`src/rtl/vending_pkg.sv`:
```
// Shared encodings for the vending machine family: FSM states, coin codes and coin values.
package vending_pkg;

  localparam int unsigned STATE_W = 3;
  localparam int unsigned COIN_W  = 2;
  localparam int unsigned VALUE_W = 4;

  typedef enum logic [STATE_W-1:0] {
    IDLE   = 3'b000,
    VEND   = 3'b100,
    CHANGE = 3'b101,
    REFUND = 3'b110
  } state_t;

  localparam logic [COIN_W-1:0] COIN_NONE = 2'b00;
  localparam logic [COIN_W-1:0] COIN_5    = 2'b01;
  localparam logic [COIN_W-1:0] COIN_10   = 2'b10;
  localparam logic [COIN_W-1:0] COIN_INV  = 2'b11;

  localparam logic [VALUE_W-1:0] VALUE_5  = 4'd5;
  localparam logic [VALUE_W-1:0] VALUE_10 = 4'd10;

endpackage

```
`src/rtl/vm_coin_decode.sv`:
```
// Combinational coin-code decoder: flags a valid coin and reports its rupee value.
module vm_coin_decode
  import vending_pkg::*;
(
  input  logic [COIN_W-1:0]  coin,
  output logic               valid,
  output logic [VALUE_W-1:0] value
);

  // Map the acceptor code onto {valid, value}; none and invalid both decode to zero value.
  always_comb begin
    valid = 1'b0;
    value = '0;
    case (coin)
      COIN_5: begin
        valid = 1'b1;
        value = VALUE_5;
      end
      COIN_10: begin
        valid = 1'b1;
        value = VALUE_10;
      end
      default: begin
        valid = 1'b0;
        value = '0;
      end
    endcase
  end

endmodule

```
`src/rtl/vending_machine_param.sv`:
```
// Parametrised coin vending machine: credit counter, stock counter, change/refund as 5-unit pulse trains.
module vending_machine_param
  import vending_pkg::*;
#(
  parameter int unsigned PRICE     = 15,
  parameter int unsigned CREDIT_W  = 6,
  parameter int unsigned STOCK_MAX = 8,
  parameter int unsigned STOCK_W   = 4
) (
  input  logic                clk,
  input  logic                reset,
  input  logic [COIN_W-1:0]   coin,
  input  logic                cancel,
  input  logic                refill,
  output logic                dispense,
  output logic                return5,
  output logic                reject,
  output logic                sold_out,
  output logic [CREDIT_W-1:0] credit,
  output logic [STOCK_W-1:0]  stock,
  output logic [STATE_W-1:0]  current_state
);

  localparam logic [CREDIT_W-1:0] PRICE_C = CREDIT_W'(PRICE);
  localparam logic [CREDIT_W-1:0] FIVE_C  = CREDIT_W'(5);
  localparam logic [STOCK_W-1:0]  FULL_C  = STOCK_W'(STOCK_MAX);
  localparam logic [STOCK_W-1:0]  ONE_S   = STOCK_W'(1);

  state_t               state;
  state_t               state_next;
  logic                 coin_valid;
  logic [VALUE_W-1:0]   coin_value;
  logic [CREDIT_W-1:0]  credit_sum;
  logic [CREDIT_W-1:0]  vend_left;
  logic [CREDIT_W-1:0]  change_left;
  logic                 cancel_go;
  logic                 accept;

  vm_coin_decode u_decode (
    .coin  (coin),
    .valid (coin_valid),
    .value (coin_value)
  );

  // Shared arithmetic and the accept/cancel qualifiers; cancel with credit outranks a same-cycle coin.
  always_comb begin
    credit_sum  = credit + CREDIT_W'(coin_value);
    vend_left   = credit - PRICE_C;
    change_left = credit - FIVE_C;
    cancel_go   = cancel && (credit != '0);
    accept      = (state == IDLE) && coin_valid && (stock != '0) && !cancel_go;
  end

  // State register.
  always_ff @(posedge clk or posedge reset) begin
    if (reset) begin
      state <= IDLE;
    end else begin
      state <= state_next;
    end
  end

  // Next-state logic; change and refund drain until the 5-unit step empties the credit.
  always_comb begin
    state_next = state;
    case (state)
      IDLE: begin
        if (cancel_go) begin
          state_next = REFUND;
        end else if (accept && (credit_sum >= PRICE_C)) begin
          state_next = VEND;
        end
      end
      VEND: begin
        state_next = (vend_left != '0) ? CHANGE : IDLE;
      end
      CHANGE, REFUND: begin
        if (credit <= FIVE_C) begin
          state_next = IDLE;
        end
      end
      default: begin
        state_next = IDLE;
      end
    endcase
  end

  // Moore output decode from the registered state and stock.
  always_comb begin
    dispense      = (state == VEND);
    return5       = (state == CHANGE) || (state == REFUND);
    sold_out      = (stock == '0);
    current_state = state;
  end

  // Credit and stock counters plus the registered reject pulse.
  always_ff @(posedge clk or posedge reset) begin
    if (reset) begin
      credit <= '0;
      stock  <= FULL_C;
      reject <= 1'b0;
    end else begin
      reject <= (coin == COIN_INV) || (coin_valid && !accept);
      case (state)
        IDLE: begin
          if (refill) begin
            stock <= FULL_C;
          end
          if (accept) begin
            credit <= credit_sum;
          end
        end
        VEND: begin
          stock  <= stock - ONE_S;
          credit <= vend_left;
        end
        CHANGE, REFUND: begin
          credit <= (credit > FIVE_C) ? change_left : '0;
        end
        default: begin
          credit <= credit;
        end
      endcase
    end
  end

endmodule

```
`config.mk`:
```
export PLATFORM = asap7
export DESIGN_NAME = vending_machine_param
export DESIGN_NICKNAME = d
export VERILOG_FILES = /design/src/rtl/vending_pkg.sv /design/src/rtl/vm_coin_decode.sv /design/src/rtl/vending_machine_param.sv
export SDC_FILE = /design/constraint.sdc
export NUM_CORES = 1
export LEC_CHECK = 0
export BUFFER_PORTS_ARGS = -buffer_cell BUFx2_ASAP7_75t_R
export CELL_PAD_IN_SITES_DETAIL_PLACEMENT = 1
export CELL_PAD_IN_SITES_GLOBAL_PLACEMENT = 2
export CORE_MARGIN = 2.5
export CORE_UTILIZATION = 38
export CORNER = BC
export CTS_BUF_LIST = BUFx8_ASAP7_75t_R
export DETAILED_ROUTE_END_ITERATION = 16
export GPL_ROUTABILITY_DRIVEN = 1
export GPL_TIMING_DRIVEN = 1
export PLACE_DENSITY = 0.8
export RECOVER_POWER = 25
export REMOVE_ABC_BUFFERS = 1
export SLEW_MARGIN = 40
export SYNTH_ARGS = -nofsm -noshare
export SYNTH_HDL_FRONTEND = slang
export SYNTH_SLANG_ARGS = --single-unit
export TNS_END_PERCENT = 100
```
`constraint.sdc`:
```
# times in ps, capacitances in fF
create_clock -name clk -period 230 [get_ports clk]
set_clock_uncertainty 10 [all_clocks]
set_input_delay 34.5 -clock clk [delete_from_list [all_inputs] [get_ports clk]]
set_output_delay 34.5 -clock clk [all_outputs]
set_load 1 [all_outputs]
```
; Yosys cells after proc, flatten, opt, wreduce, memory -nomap -nowiden
; Index checks and enable logic that the tools add are counted.
[classes]
add_sub_neg = 4
magnitude_cmp = 3
eq_ne = 10
mux = 12
n_reduce_logical = 22
[ops]
columns = cell, count
row1 = $pmux W6 S3, 1
row2 = $pmux W4 S2, 2
row3 = $mux W3, 4
row4 = $mux W6, 2
row5 = $reduce_bool A6 Y1, 2
row6 = $eq A3 B3 Y1 const B, 3
row7 = $pmux W3 S3, 1
row8 = $add A6 B4 Y6, 1
row9 = $ge A6 B4 Y1 const B, 1
row10 = $gt A6 B3 Y1 const B, 1
row11 = $le A6 B3 Y1 const B, 1
row12 = $logic_and A1 B1 Y1, 6
row13 = $ne A2 B2 Y1 const B, 3
row14 = $reduce_and A2 Y1, 3
row15 = $sub A6 B3 Y6 const B, 1
row16 = $sub A6 B4 Y6 const B, 1
row17 = $eq A2 B2 Y1 const B, 2
row18 = $logic_not A4 Y1, 1
row19 = $mux W4, 1
row20 = $reduce_bool A4 Y1, 1
row21 = $reduce_or A2 Y1, 2
row22 = $sub A4 B1 Y4 const B, 1
row23 = $logic_not A3 Y1, 1
row24 = $ne A3 B2 Y1 const B, 1
row25 = 6 further kinds, 8
[totals]
register_bits = 14
inputBits = 6
out_inout_bits = 17
wordCells = 55

; Logic depth before layout (Yosys ltp)
; Gate-level depths: netlist of run 1.
[logic_depth]
ltp_word = 10
mapped_depth = 8
ltp_nobuf = 7

; Hierarchy
; From an unflattened synthesis of run 1, not the netlist that was laid out.
[hier_totals]
hier_cells = 175
hier_area_um2 = 21.957
[by_module_without_submodules]
columns = module, n_inst, cells_each, area_per_inst_um2, seq_area_each_um2
row1 = vending_machine_param, 1, 169, 21.345, 5.307
row2 = vm_coin_decode, 1, 6, 0.612, 0.000

; Worst setup path before layout of run 1
; No wires, ideal clock.
[synth_timing]
kind = flip-flop to flip-flop
start = reg credit[4]
end = reg credit[4]
setup_time_ps = 14.8
arrival_ps = 171.1
required_ps = 205.2
slack_ps = 34.0
path_stages_with_launch = 8
path_buffers = 1
period_less_slack_ps = 196.0
cell_sequence = DFFASRHQNx1 -> BUFx4f -> AND2x4 -> OA211x2 -> NOR2x2 -> AO221x1 -> AND4x1 -> AO221x2
[synth_between]
elab_chain_len = 6
elab_cells_between_ends = 13
classes_between = add/sub: 3 / order compare: 1 / eq/ne: 1 / mux: 3 / reduce/logical: 5
[synth_rtl]
columns = item, line_no
row1 = "start, declared", vending_machine_param.sv:19  ; output logic [CREDIT_W-1:0] credit,
row2 = "start signal, assigned", vending_machine_param.sv:110  ; credit <= credit_sum;
row3 = "start signal, assigned", vending_machine_param.sv:115  ; credit <= vend_left;
row4 = "start signal, assigned", vending_machine_param.sv:118  ; credit <= (credit > FIVE_C) ? change_left : '0;
row5 = branches (longest 6 deep; another with $sub A6 B3 Y6), n/a
; Several ways; the timed one is not identified. The select of a mux whose other input is x is not followed.
; A chain may end at the register's enable or synchronous reset.

; Worst setup path in the final report of run 1
[layout_timing]
start = reg credit[0]
end = reg credit[4]
; Same word-level chain as after synthesis.

==> results of run 1 <==
metal layers:
| metal | track usage (%) | routed length [um] | vias to the layer above |
|---|---|---|---|
| M6 | 0 | 0 | 0 |
| M1 | - | - | 619 |
| M5 | 1.11 | 16 | 0 |
| M2 | 9.31 | 203 | 915 |
| M4 | 1.83 | 51 | 13 |
| M7 | 0 | 0 | - |
| M3 | 7.89 | 240 | 89 |
flip-flops by register name, summed over array words and instances, names as in the netlist:
register	count
stock	4
reject	1
current_state	3
credit	6
area by class of cell:
class | count | area (um2) | area share (%)
clock buffers | 3 | 0.525 | 2.18
inverters | 26 | 1.28 | 5.33
multi-input cells | 108 | 12.2 | 50.7
flip-flops and latches | 14 | 5.31 | 22.0
well taps | 52 | 1.52 | 6.30
tie cells | 14 | 0.612 | 2.54
repair buffers | 33 | 2.62 | 10.9
through the flow:
step	util (%)	hold WS [ps]	std cells	worst slack [ps]	total power [uW]
3_3_place_gp	46.7	41.7	247	24.4	1030
2_1_floorplan	-	29.0	162	10.3	843
3_5_place_dp	46.7	41.6	247	21.9	1030
5_1_grt	47.7	15.4	250	15.1	1170
6_report	47.7	12.6	250	18.8	1120
4_1_cts	47.7	13.4	250	20.9	1130
power by group through the flow:
stage | Clock [uW] | Combinational [uW] | Sequential (uW)
after global placement | 0 | 819 | 210
after global routing | 95.8 | 860 | 213
final | 91.8 | 820 | 211
after detailed placement | 0 | 822 | 212
after CTS | 92.4 | 825 | 210
after floorplan | 0 | 574 | 269
worst max-delay path: stages (launching register included):
cell,delay [ps]
DFFASRHQNx1,59
AO21x1,29
AND2x2,18
XNOR2x2,20
AO221x1,20
AND4x1,22
AO221x2,18
worst max path at each step:
| stage | startpoint | to | slack, ps | cells after the start |
|---|---|---|---|---|
| 2_1_floorplan | credit[0] | credit[4] | 10 | 6 |
| 3_3_place_gp | credit[0] | credit[4] | 24 | 6 |
| 3_5_place_dp | credit[0] | credit[4] | 22 | 6 |
| 4_1_cts | current_state[1] | return5 | 21 | 5 |
| 5_1_grt | credit[0] | credit[4] | 15 | 6 |
| 6_report | credit[0] | credit[4] | 19 | 6 |
cells by family after synthesis:
| logic type | share of synthesized area, % |
|---|---|
| flip-flops | 26.5 |
| buffers and inverters | 12.5 |
| other | 0.218 |
| adder cells (fa/ha/maj) | 0.654 |
| AO/OA/AOI/OAI | 32.4 |
| AND/OR/NAND/NOR | 21.2 |
| XOR/XNOR | 6.54 |
cells in the mapped netlist, types with 2 or more instances:
library cell	number	area share (%)
BUFx2	2	0.73
AO21x1	17	7.4
NAND2x2	2	1.5
AOI21x1	2	1.2
AND4x1	5	2.5
DFFASRHQNx1	14	26
OA22x2	3	2.2
AO221x1	2	1.5
INVx3	2	0.73
NAND2x1	5	2.2
XNOR2x2	5	4.0
OA21x2	9	4.6
OA211x2	6	3.5
NOR2x1	6	2.6
OAI21x1	7	4.1
BUFx6f	3	2.2
OR4x1	2	1.0
AND2x2	4	1.7
OR3x1	3	1.3
AO32x1	4	2.3
XNOR2x1	2	1.7
AND3x1	6	2.6
BUFx3	6	2.6
INVx1	20	4.4
INVx2	3	0.87
OR2x2	2	0.87
OAI22x1	3	2.2
==> metrics.md, run 1 <==
| Metric | Value |
|---|---|
| GRT overflow | `0` |
| Vias in the first global route | `1534` |
| Flop-to-flop setup slack | `19 ps` |
| Total CTS buffers | `3` |
| Post-cts sizing count | `0` |
| Clk slew on worst S/H paths | `10 ps` |
| Post-route ant nets | `0` |
| Root buf cell | `BUFx8` |
| Wire per inst | `2.04 um` |
| Post-layout nets | `206` |
| Design Area, Final | `24.1 um2` |
| Critical Path Fanout Max | `6` |
| Worst r2r path cells | `6` |
| Synth Cell Area | `20.1 um2` |
| CP Capture Type | `flop` |
| Largest net degree at the start of global routing | `15` |
| Die area | `150 um2` |
| Worst-margin pin slew | `95.0 ps` |
| Global-route wire length before repair | `808 um` |
| Commonest non-fill, non-tap cells in the layout | `BUFx2 (22), INVx1 (20), AO21x1 (17)` |
| Global Route Usage Sum | `4.15%` |
| Distinct cell type count after synthesis | `43` |
| N_diodes | `0` |
| # IOs | `23` |
| Filler Cell Count | `365` |
| Crit start category | `flop` |
| DRT Wirelength | `511 um` |
| Period minus WS final | `211 ps` |
| Comb pwr share | `73.0%` |
| Worst-skew pair later-pin latency | `33 ps` |
| Setup_tns | `0 ps` |
| Req. time, crit path | `240 ps` |
| Post-DP Area | `23.5 um2` |
| Post-synthesis instance total | `161` |
| Clock power frac | `8.2%` |
| Area grow syn2layout | `20.0%` |
| Initial Util | `39.8%` |
| Critical path class | `flop to flop` |
| # setup viols final | `0` |
| # hold bufs at CTS | `0` |
| Critical path arrival | `221 ps` |
| DRT iter0 DRCs | `57` |
| FFs w/ async S/R, synth | `100%` |
| GPL Wtd Cong | `0.551` |
| Syn_area_per_cell | `0.125 um2` |
| Final hold vios | `0` |
| Internal | `627 uW` |
| Remaining DRCs | `0` |
| Via-per-instance ratio | `6.54` |
| VDD IR max | `0.00632 V` |
| DR vias | `1636` |
| #FFs+latches synth | `14` |
| Main synth FF type | `DFFASRHQNx1` |
| Reg-to-reg startpoint | `credit[0]` |
| Net Switching | `495 uW` |
| Status | `finished, final reports clean` |
| Most common cell after layout, fill and taps aside | `BUFx2` |
| Max Fclk | `4730 MHz` |
| Final-report max-slew violation count | `0` |
| Reg-to-reg critical path endpoint | `credit[4]` |
| RSZ-0062 raised after global routing | `no` |
| Core box area | `50.4 um2` |
| Max H-tree Level | `1` |
| Number of port buffers | `22` |
| HPWL Detailed | `413 um` |
| Sequential share of power | `18.8%` |
| Final worst-path cycle share | `91.8%` |
| Hold Crit Class | `input pin to async pin` |
| PwrDens | `46600 nW/um2` |
| Row count | `26` |
| Fraction of layout cells with a size suffix above 1 | `41.4%` |
| Synth warnings | `1` |
| Sw frac | `44.2%` |
| Pleak | `0.0127 uW` |
| First-pass iteration count of the detailed router | `4` |
| Clock sinks | `14` |
| Relative slew slack | `70.3%` |
| Die height | `12.3 um` |
| Chip Width | `12.3 um` |
| CTS tree | `built` |
| CTS max path bufs | `2` |
| Max-cap violations | `0` |
| Postcts setup bufs | `0` |
| Register area share after synthesis | `26.5%` |
Note: power is estimated with default switching activity, not from simulation.
==> run 2, diff against run 1 <==
- PLACE_DENSITY: 0.8 -> not set
- PLACE_DENSITY_LB_ADDON: not set -> 0.1
==> metrics.md, run 2 (synthesized netlist as in run 1, its figures left out) <==
| Metric | Value |
|---|---|
| Status | `finished, final reports clean` |
| Remaining DRCs | `0 (unchanged)` |
| Global Route Usage Sum | `4.23% (+0.087 points)` |
| Reg-to-reg startpoint | `current_state[0]` |
| Commonest non-fill, non-tap cells in the layout | `BUFx2 (23), INVx1 (20), AO21x1 (17)` |
| Flop-to-flop setup slack | `10 ps (-9 ps)` |
| Max H-tree Level | `1 (unchanged)` |
| Wire per inst | `2.05 um (+0.18%)` |
| # hold bufs at CTS | `0 (unchanged)` |
| Die area | `150 um2 (unchanged)` |
| CTS tree | `built` |
| Total CTS buffers | `3 (unchanged)` |
| Req. time, crit path | `186 ps (-54 ps)` |
| Die height | `12.3 um (unchanged)` |
| WL M4 | `45 um (-12%)` |
| Worst r2r path cells | `6 (unchanged)` |
| DRT Wirelength | `516 um (+0.98%)` |
| # setup viols final | `0 (unchanged)` |
| Largest Register | `credit` |
| Post-route ant nets | `0 (unchanged)` |
| Chip Width | `12.3 um (unchanged)` |
| HPWL Detailed | `414 um (+0.24%)` |
| Final-report max-slew violation count | `0 (unchanged)` |
| Critical path arrival | `179 ps (-42 ps)` |
| Largest net degree at the start of global routing | `15 (unchanged)` |
| Row count | `26 (unchanged)` |
| Number of flip-flops in the largest register | `6 (unchanged)` |
| VDD IR max | `0.00733 V (+16%)` |
| Core box area | `50.4 um2 (unchanged)` |
| DRT iter0 DRCs | `26 (-54%)` |
| WL M2 | `205 um (+0.99%)` |
| Most common cell after layout, fill and taps aside | `BUFx2` |
| Root buf cell | `BUFx8` |
| Reg-to-reg critical path endpoint | `credit[1]` |
| Max Fclk | `4470 MHz (-5.6%)` |
| Fraction of layout cells with a size suffix above 1 | `42.0% (+0.59 points)` |
| DR vias | `1613 (-1.4%)` |
| N_diodes | `0 (unchanged)` |
| Clk slew on worst S/H paths | `10 ps (about the same)` |
| Worst-margin pin slew | `63.2 ps (-31.8 ps)` |
| Via-per-instance ratio | `6.40 (-2.2%)` |
| Vias in the first global route | `1548 (+0.91%)` |
| Design Area, Final | `24.3 um2 (+1.0%)` |
| Post-DP Area | `23.6 um2 (+0.37%)` |
| Max-cap violations | `0 (unchanged)` |
| Filler Cell Count | `370 (+1.4%)` |
| Worst-skew pair later-pin latency | `33 ps (about the same)` |
| CP Capture Type | `output pin` |
| CTS max path bufs | `2 (unchanged)` |
| Postcts setup bufs | `0 (unchanged)` |
| GRT overflow | `0 (unchanged)` |
| Crit start category | `flop` |
| Period minus WS final | `224 ps (+12.6 ps)` |
| Hold Crit Class | `input pin to async pin` |
| PwrDens | `47000 nW/um2 (+0.91%)` |
| Post-layout nets | `207 (+0.49%)` |
| Final worst-path cycle share | `97.3% (+5.5 points)` |
| Relative slew slack | `80.2% (+9.9 points)` |
| PnR Total Power | `1140 uW (+1.9%)` |
| Initial Util | `39.8% (unchanged)` |
| Final hold vios | `0 (unchanged)` |
| Post-cts sizing count | `0 (unchanged)` |
| First-pass iteration count of the detailed router | `2 (-2)` |
| Global-route wire length before repair | `808 um (unchanged)` |
| GPL Wtd Cong | `0.541 (-1.9%)` |
| Critical Path Fanout Max | `7 (+1)` |
| Number of port buffers | `22 (unchanged)` |
| Highest metal used | `M5` |
| # IOs | `23 (unchanged)` |
| Clock sinks | `14 (unchanged)` |
| Critical path class | `flop to output pin` |
| Area grow syn2layout | `21.2%` |
| Setup_tns | `0 ps (unchanged)` |
| DR WL M3 | `247 um (+2.9%)` |
| RSZ-0062 raised after global routing | `no` |
| Pleak | `0.0129 uW (+1.8%)` |
## run 2: layer usage
metal | global-route usage (%) | vias up
M3 | 8.37 | 79
M4 | 1.54 | 13
M2 | 9.21 | 901
M7 | 0 | -
M6 | 0 | 0
M1 | - | 620
M5 | 1.38 | 0
## run 2: power by group
part	internal, uW	switching (uW)
Clock	78.4	35.3
Combinational	411	392
Sequential	158	69.3
Total	648	496
## run 2: final cells by class
class	count	area, um2	area share [%]
Multi-Input combinational cell	108	12.2	50.2
Sequential cell	14	5.31	21.8
Timing Repair Buffer	34	2.70	11.1
Tap cell	52	1.52	6.24
Inverter	26	1.28	5.28
Clock buffer	4	0.700	2.88
Tie cell	14	0.612	2.52
## run 2: worst max-delay path: stages, from the launching register on
cell         delay, ps
DFFASRHQNx1         62
BUFx6f              24
NAND2x2              8
OR2x2               24
INVx4               10
BUFx2               16
## run 2: per-stage QoR
| step | worst slack, ps | util (%) | instances | hold WS [ps] |
|---|---|---|---|---|
| final | 6.16 | 48.2 | 252 | 12.0 |
| after CTS | 5.56 | 48.3 | 252 | 7.22 |
| after global routing | 0.430 | 48.2 | 252 | 13.0 |
| after detailed placement | 11.9 | 46.9 | 248 | 41.5 |
| after floorplan | 10.3 | - | 162 | 29.0 |
| after global placement | 12.8 | 46.9 | 248 | 40.7 |
## run 2: worst max path at each step
stage,to,cells past startpoint,startpoint,slack (ps)
after floorplan,credit[4],6,credit[0],10
after global placement,credit[1],6,current_state[0],13
after detailed placement,credit[1],6,current_state[0],12
after CTS,dispense,5,current_state[1],6
after global routing,dispense,5,current_state[1],0.4
final,dispense,5,current_state[1],6
==> run 3, diff against run 2 <==
- CORE_UTILIZATION: 38 -> 37
- CTS_BUF_LIST: BUFx8_ASAP7_75t_R -> not set
==> metrics.md, run 3 (synthesized netlist as in run 1, its figures left out) <==
| Metric | Value |
|---|---|
| WL M2 | `194 um (-5.4%)` |
| DRT Wirelength | `488 um (-5.4%)` |
| Crit start category | `flop` |
| Final-report max-slew violation count | `0 (unchanged)` |
| Largest net degree at the start of global routing | `15 (unchanged)` |
| Number of flip-flops in the largest register | `6 (unchanged)` |
| Period minus WS final | `212 ps (-12.2 ps)` |
| PwrDens | `45600 nW/um2 (-3.0%)` |
| Worst-skew pair later-pin latency | `32 ps (about the same)` |
| Vias in the first global route | `1516 (-2.1%)` |
| Final worst-path cycle share | `92.0% (-5.3 points)` |
| Die area | `153 um2 (+1.6%)` |
| # setup viols final | `0 (unchanged)` |
| Area grow syn2layout | `19.0%` |
| Post-layout nets | `206 (-0.48%)` |
| Number of port buffers | `22 (unchanged)` |
| Hold Crit Class | `input pin to async pin` |
| N_diodes | `0 (unchanged)` |
| Flop-to-flop setup slack | `18 ps (+8 ps)` |
| CP Capture Type | `flop` |
| Critical path class | `flop to flop` |
| Global Route Usage Sum | `3.89% (-0.34 points)` |
| Crit-path slowest cell | `DFFASRHQNx1` |
| Pre-CTS setup slack | `23.7 ps (+11.8 ps)` |
| Req. time, crit path | `239 ps (+53 ps)` |
| Reg-to-reg critical path endpoint | `credit[1]` |
| Root buf cell | `BUFx2` |
| Postcts setup bufs | `0 (unchanged)` |
| CTS max path bufs | `2 (unchanged)` |
| Post-cts sizing count | `0 (unchanged)` |
| Critical path arrival | `220 ps (+41 ps)` |
| Global-route wire length before repair | `766 um (-5.2%)` |
| Core box area | `51.2 um2 (+1.5%)` |
| DR vias | `1605 (-0.50%)` |
| Delay of the slowest cell on the worst path | `65 ps (+3 ps)` |
| # hold bufs at CTS | `0 (unchanged)` |
| Max H-tree Level | `1 (unchanged)` |
| PnR Total Power | `1090 uW (-4.8%)` |
| GPL Wtd Cong | `0.569 (+5.2%)` |
| Max Fclk | `4730 MHz (+5.8%)` |
| Clock sinks | `14 (unchanged)` |
| DR WL M3 | `246 um (-0.40%)` |
| # IOs | `23 (unchanged)` |
| Chip Width | `12.4 um (+0.79%)` |
| Filler Cell Count | `378 (+2.2%)` |
| Initial Util | `39.2% (-0.59 points)` |
| Relative slew slack | `71.4% (-8.9 points)` |
| Post-route ant nets | `0 (unchanged)` |
| Hold Worst Slack | `10.5 ps (-1.49 ps)` |
| Clk slew on worst S/H paths | `21 ps (+10 ps)` |
| Clock power frac | `6.3% (-3.6 points)` |
| VDD IR max | `0.00592 V (-19%)` |
| Total CTS buffers | `3 (unchanged)` |
| Reg area | `5.31 um2 (unchanged)` |
| Pleak | `0.0125 uW (-3.7%)` |
| WL M4 | `32 um (-29%)` |
| Internal | `600 uW (-7.4%)` |
| Largest Register | `credit` |
| Area of the multi-input gates | `12.2 um2 (unchanged)` |
| Die height | `12.4 um (+0.79%)` |
| Critical Path Fanout Max | `7 (unchanged)` |
| Sequential share of power | `19.2% (-0.7 points)` |
| Setup_tns | `0 ps (unchanged)` |
| Comb pwr share | `74.5% (+4.3 points)` |
| Reg-to-reg startpoint | `current_state[2]` |
| Worst r2r path cells | `6 (unchanged)` |
| GRT overflow | `0 (unchanged)` |
| CTS tree | `built` |
| Final core utilization | `46.7% (-1.6 points)` |
| RSZ-0062 raised after global routing | `no` |
| Status | `finished, final reports clean` |
| Crit-path cells | `NAND3x1 -> NOR3x2 -> NAND2x2 -> AND2x2 -> AO21x1 -> AO22x2` |
| Final hold vios | `0 (unchanged)` |
| Max-cap violations | `0 (unchanged)` |
| Worst-margin pin slew | `91.7 ps (+28.4 ps)` |
| HPWL Detailed | `401 um (-3.3%)` |
| Wire per inst | `1.94 um (-5.0%)` |
| Remaining DRCs | `0 (unchanged)` |
| Fraction of layout cells with a size suffix above 1 | `41.7% (-0.29 points)` |
| DRT iter0 DRCs | `78 (+200%)` |
| Via-per-instance ratio | `6.39 (about the same)` |
| Most common cell after layout, fill and taps aside | `BUFx2` |
| Net Switching | `490 uW (-1.3%)` |
| Commonest non-fill, non-tap cells in the layout | `BUFx2 (25), INVx1 (20), AO21x1 (17)` |
| Setup ws final | `18.4 ps (+12.2 ps)` |
| Row count | `26 (unchanged)` |
| First-pass iteration count of the detailed router | `3 (+1)` |
| Sw frac | `44.9% (+1.6 points)` |
run 3: final cells by class:
cell class | instances | share of cell area, %
Sequential cell | 14 | 22.2
Timing Repair Buffer | 33 | 10.7
Multi-Input combinational cell | 108 | 51.1
Tie cell | 14 | 2.56
Clock buffer | 4 | 1.65
Tap cell | 52 | 6.35
Inverter | 26 | 5.37
run 3: worst max-delay path by stage:
stage                           from   endpoint  slack [ps]  cells after the start
CTS                 current_state[1]    return5          19                      5
global route        current_state[2]  credit[0]          12                      6
global placement           credit[0]  credit[4]          25                      6
floorplan                  credit[0]  credit[4]          10                      6
detailed placement         credit[0]  credit[4]          24                      6
finish              current_state[2]  credit[1]          18                      6
run 3: metal layers:
metal  vias up  GRT usage [%]  part of all wire, %
M5           0           1.20                  2.9
M1         621              -                    -
M3          71           8.06                   50
M7           -              0                    0
M6           0              0                    0
M2         895           8.46                   40
M4          18           1.05                  6.6
run 3: power groups by stage:
| stage | Combinational, uW | Sequential, uW | Clock [uW] |
|---|---|---|---|
| floorplan | 574 | 269 | 0 |
| global placement | 810 | 212 | 0 |
| detailed placement | 813 | 212 | 0 |
| CTS | 816 | 210 | 69.7 |
| global route | 849 | 214 | 72.8 |
| finish | 811 | 210 | 68.5 |
run 3: metrics by stage:
step | instance area [um2] | instances
finish | 23.9 | 251
global route | 23.9 | 251
CTS | 23.9 | 251
detailed placement | 23.5 | 247
global placement | 23.5 | 247
floorplan | 19.4 | 162
run 3: critical path, delay by kind of cell, from the launching register on:
family,cells,cell delay [ps]
simple gates,4,93
compound gates,2,28
flops,1,65
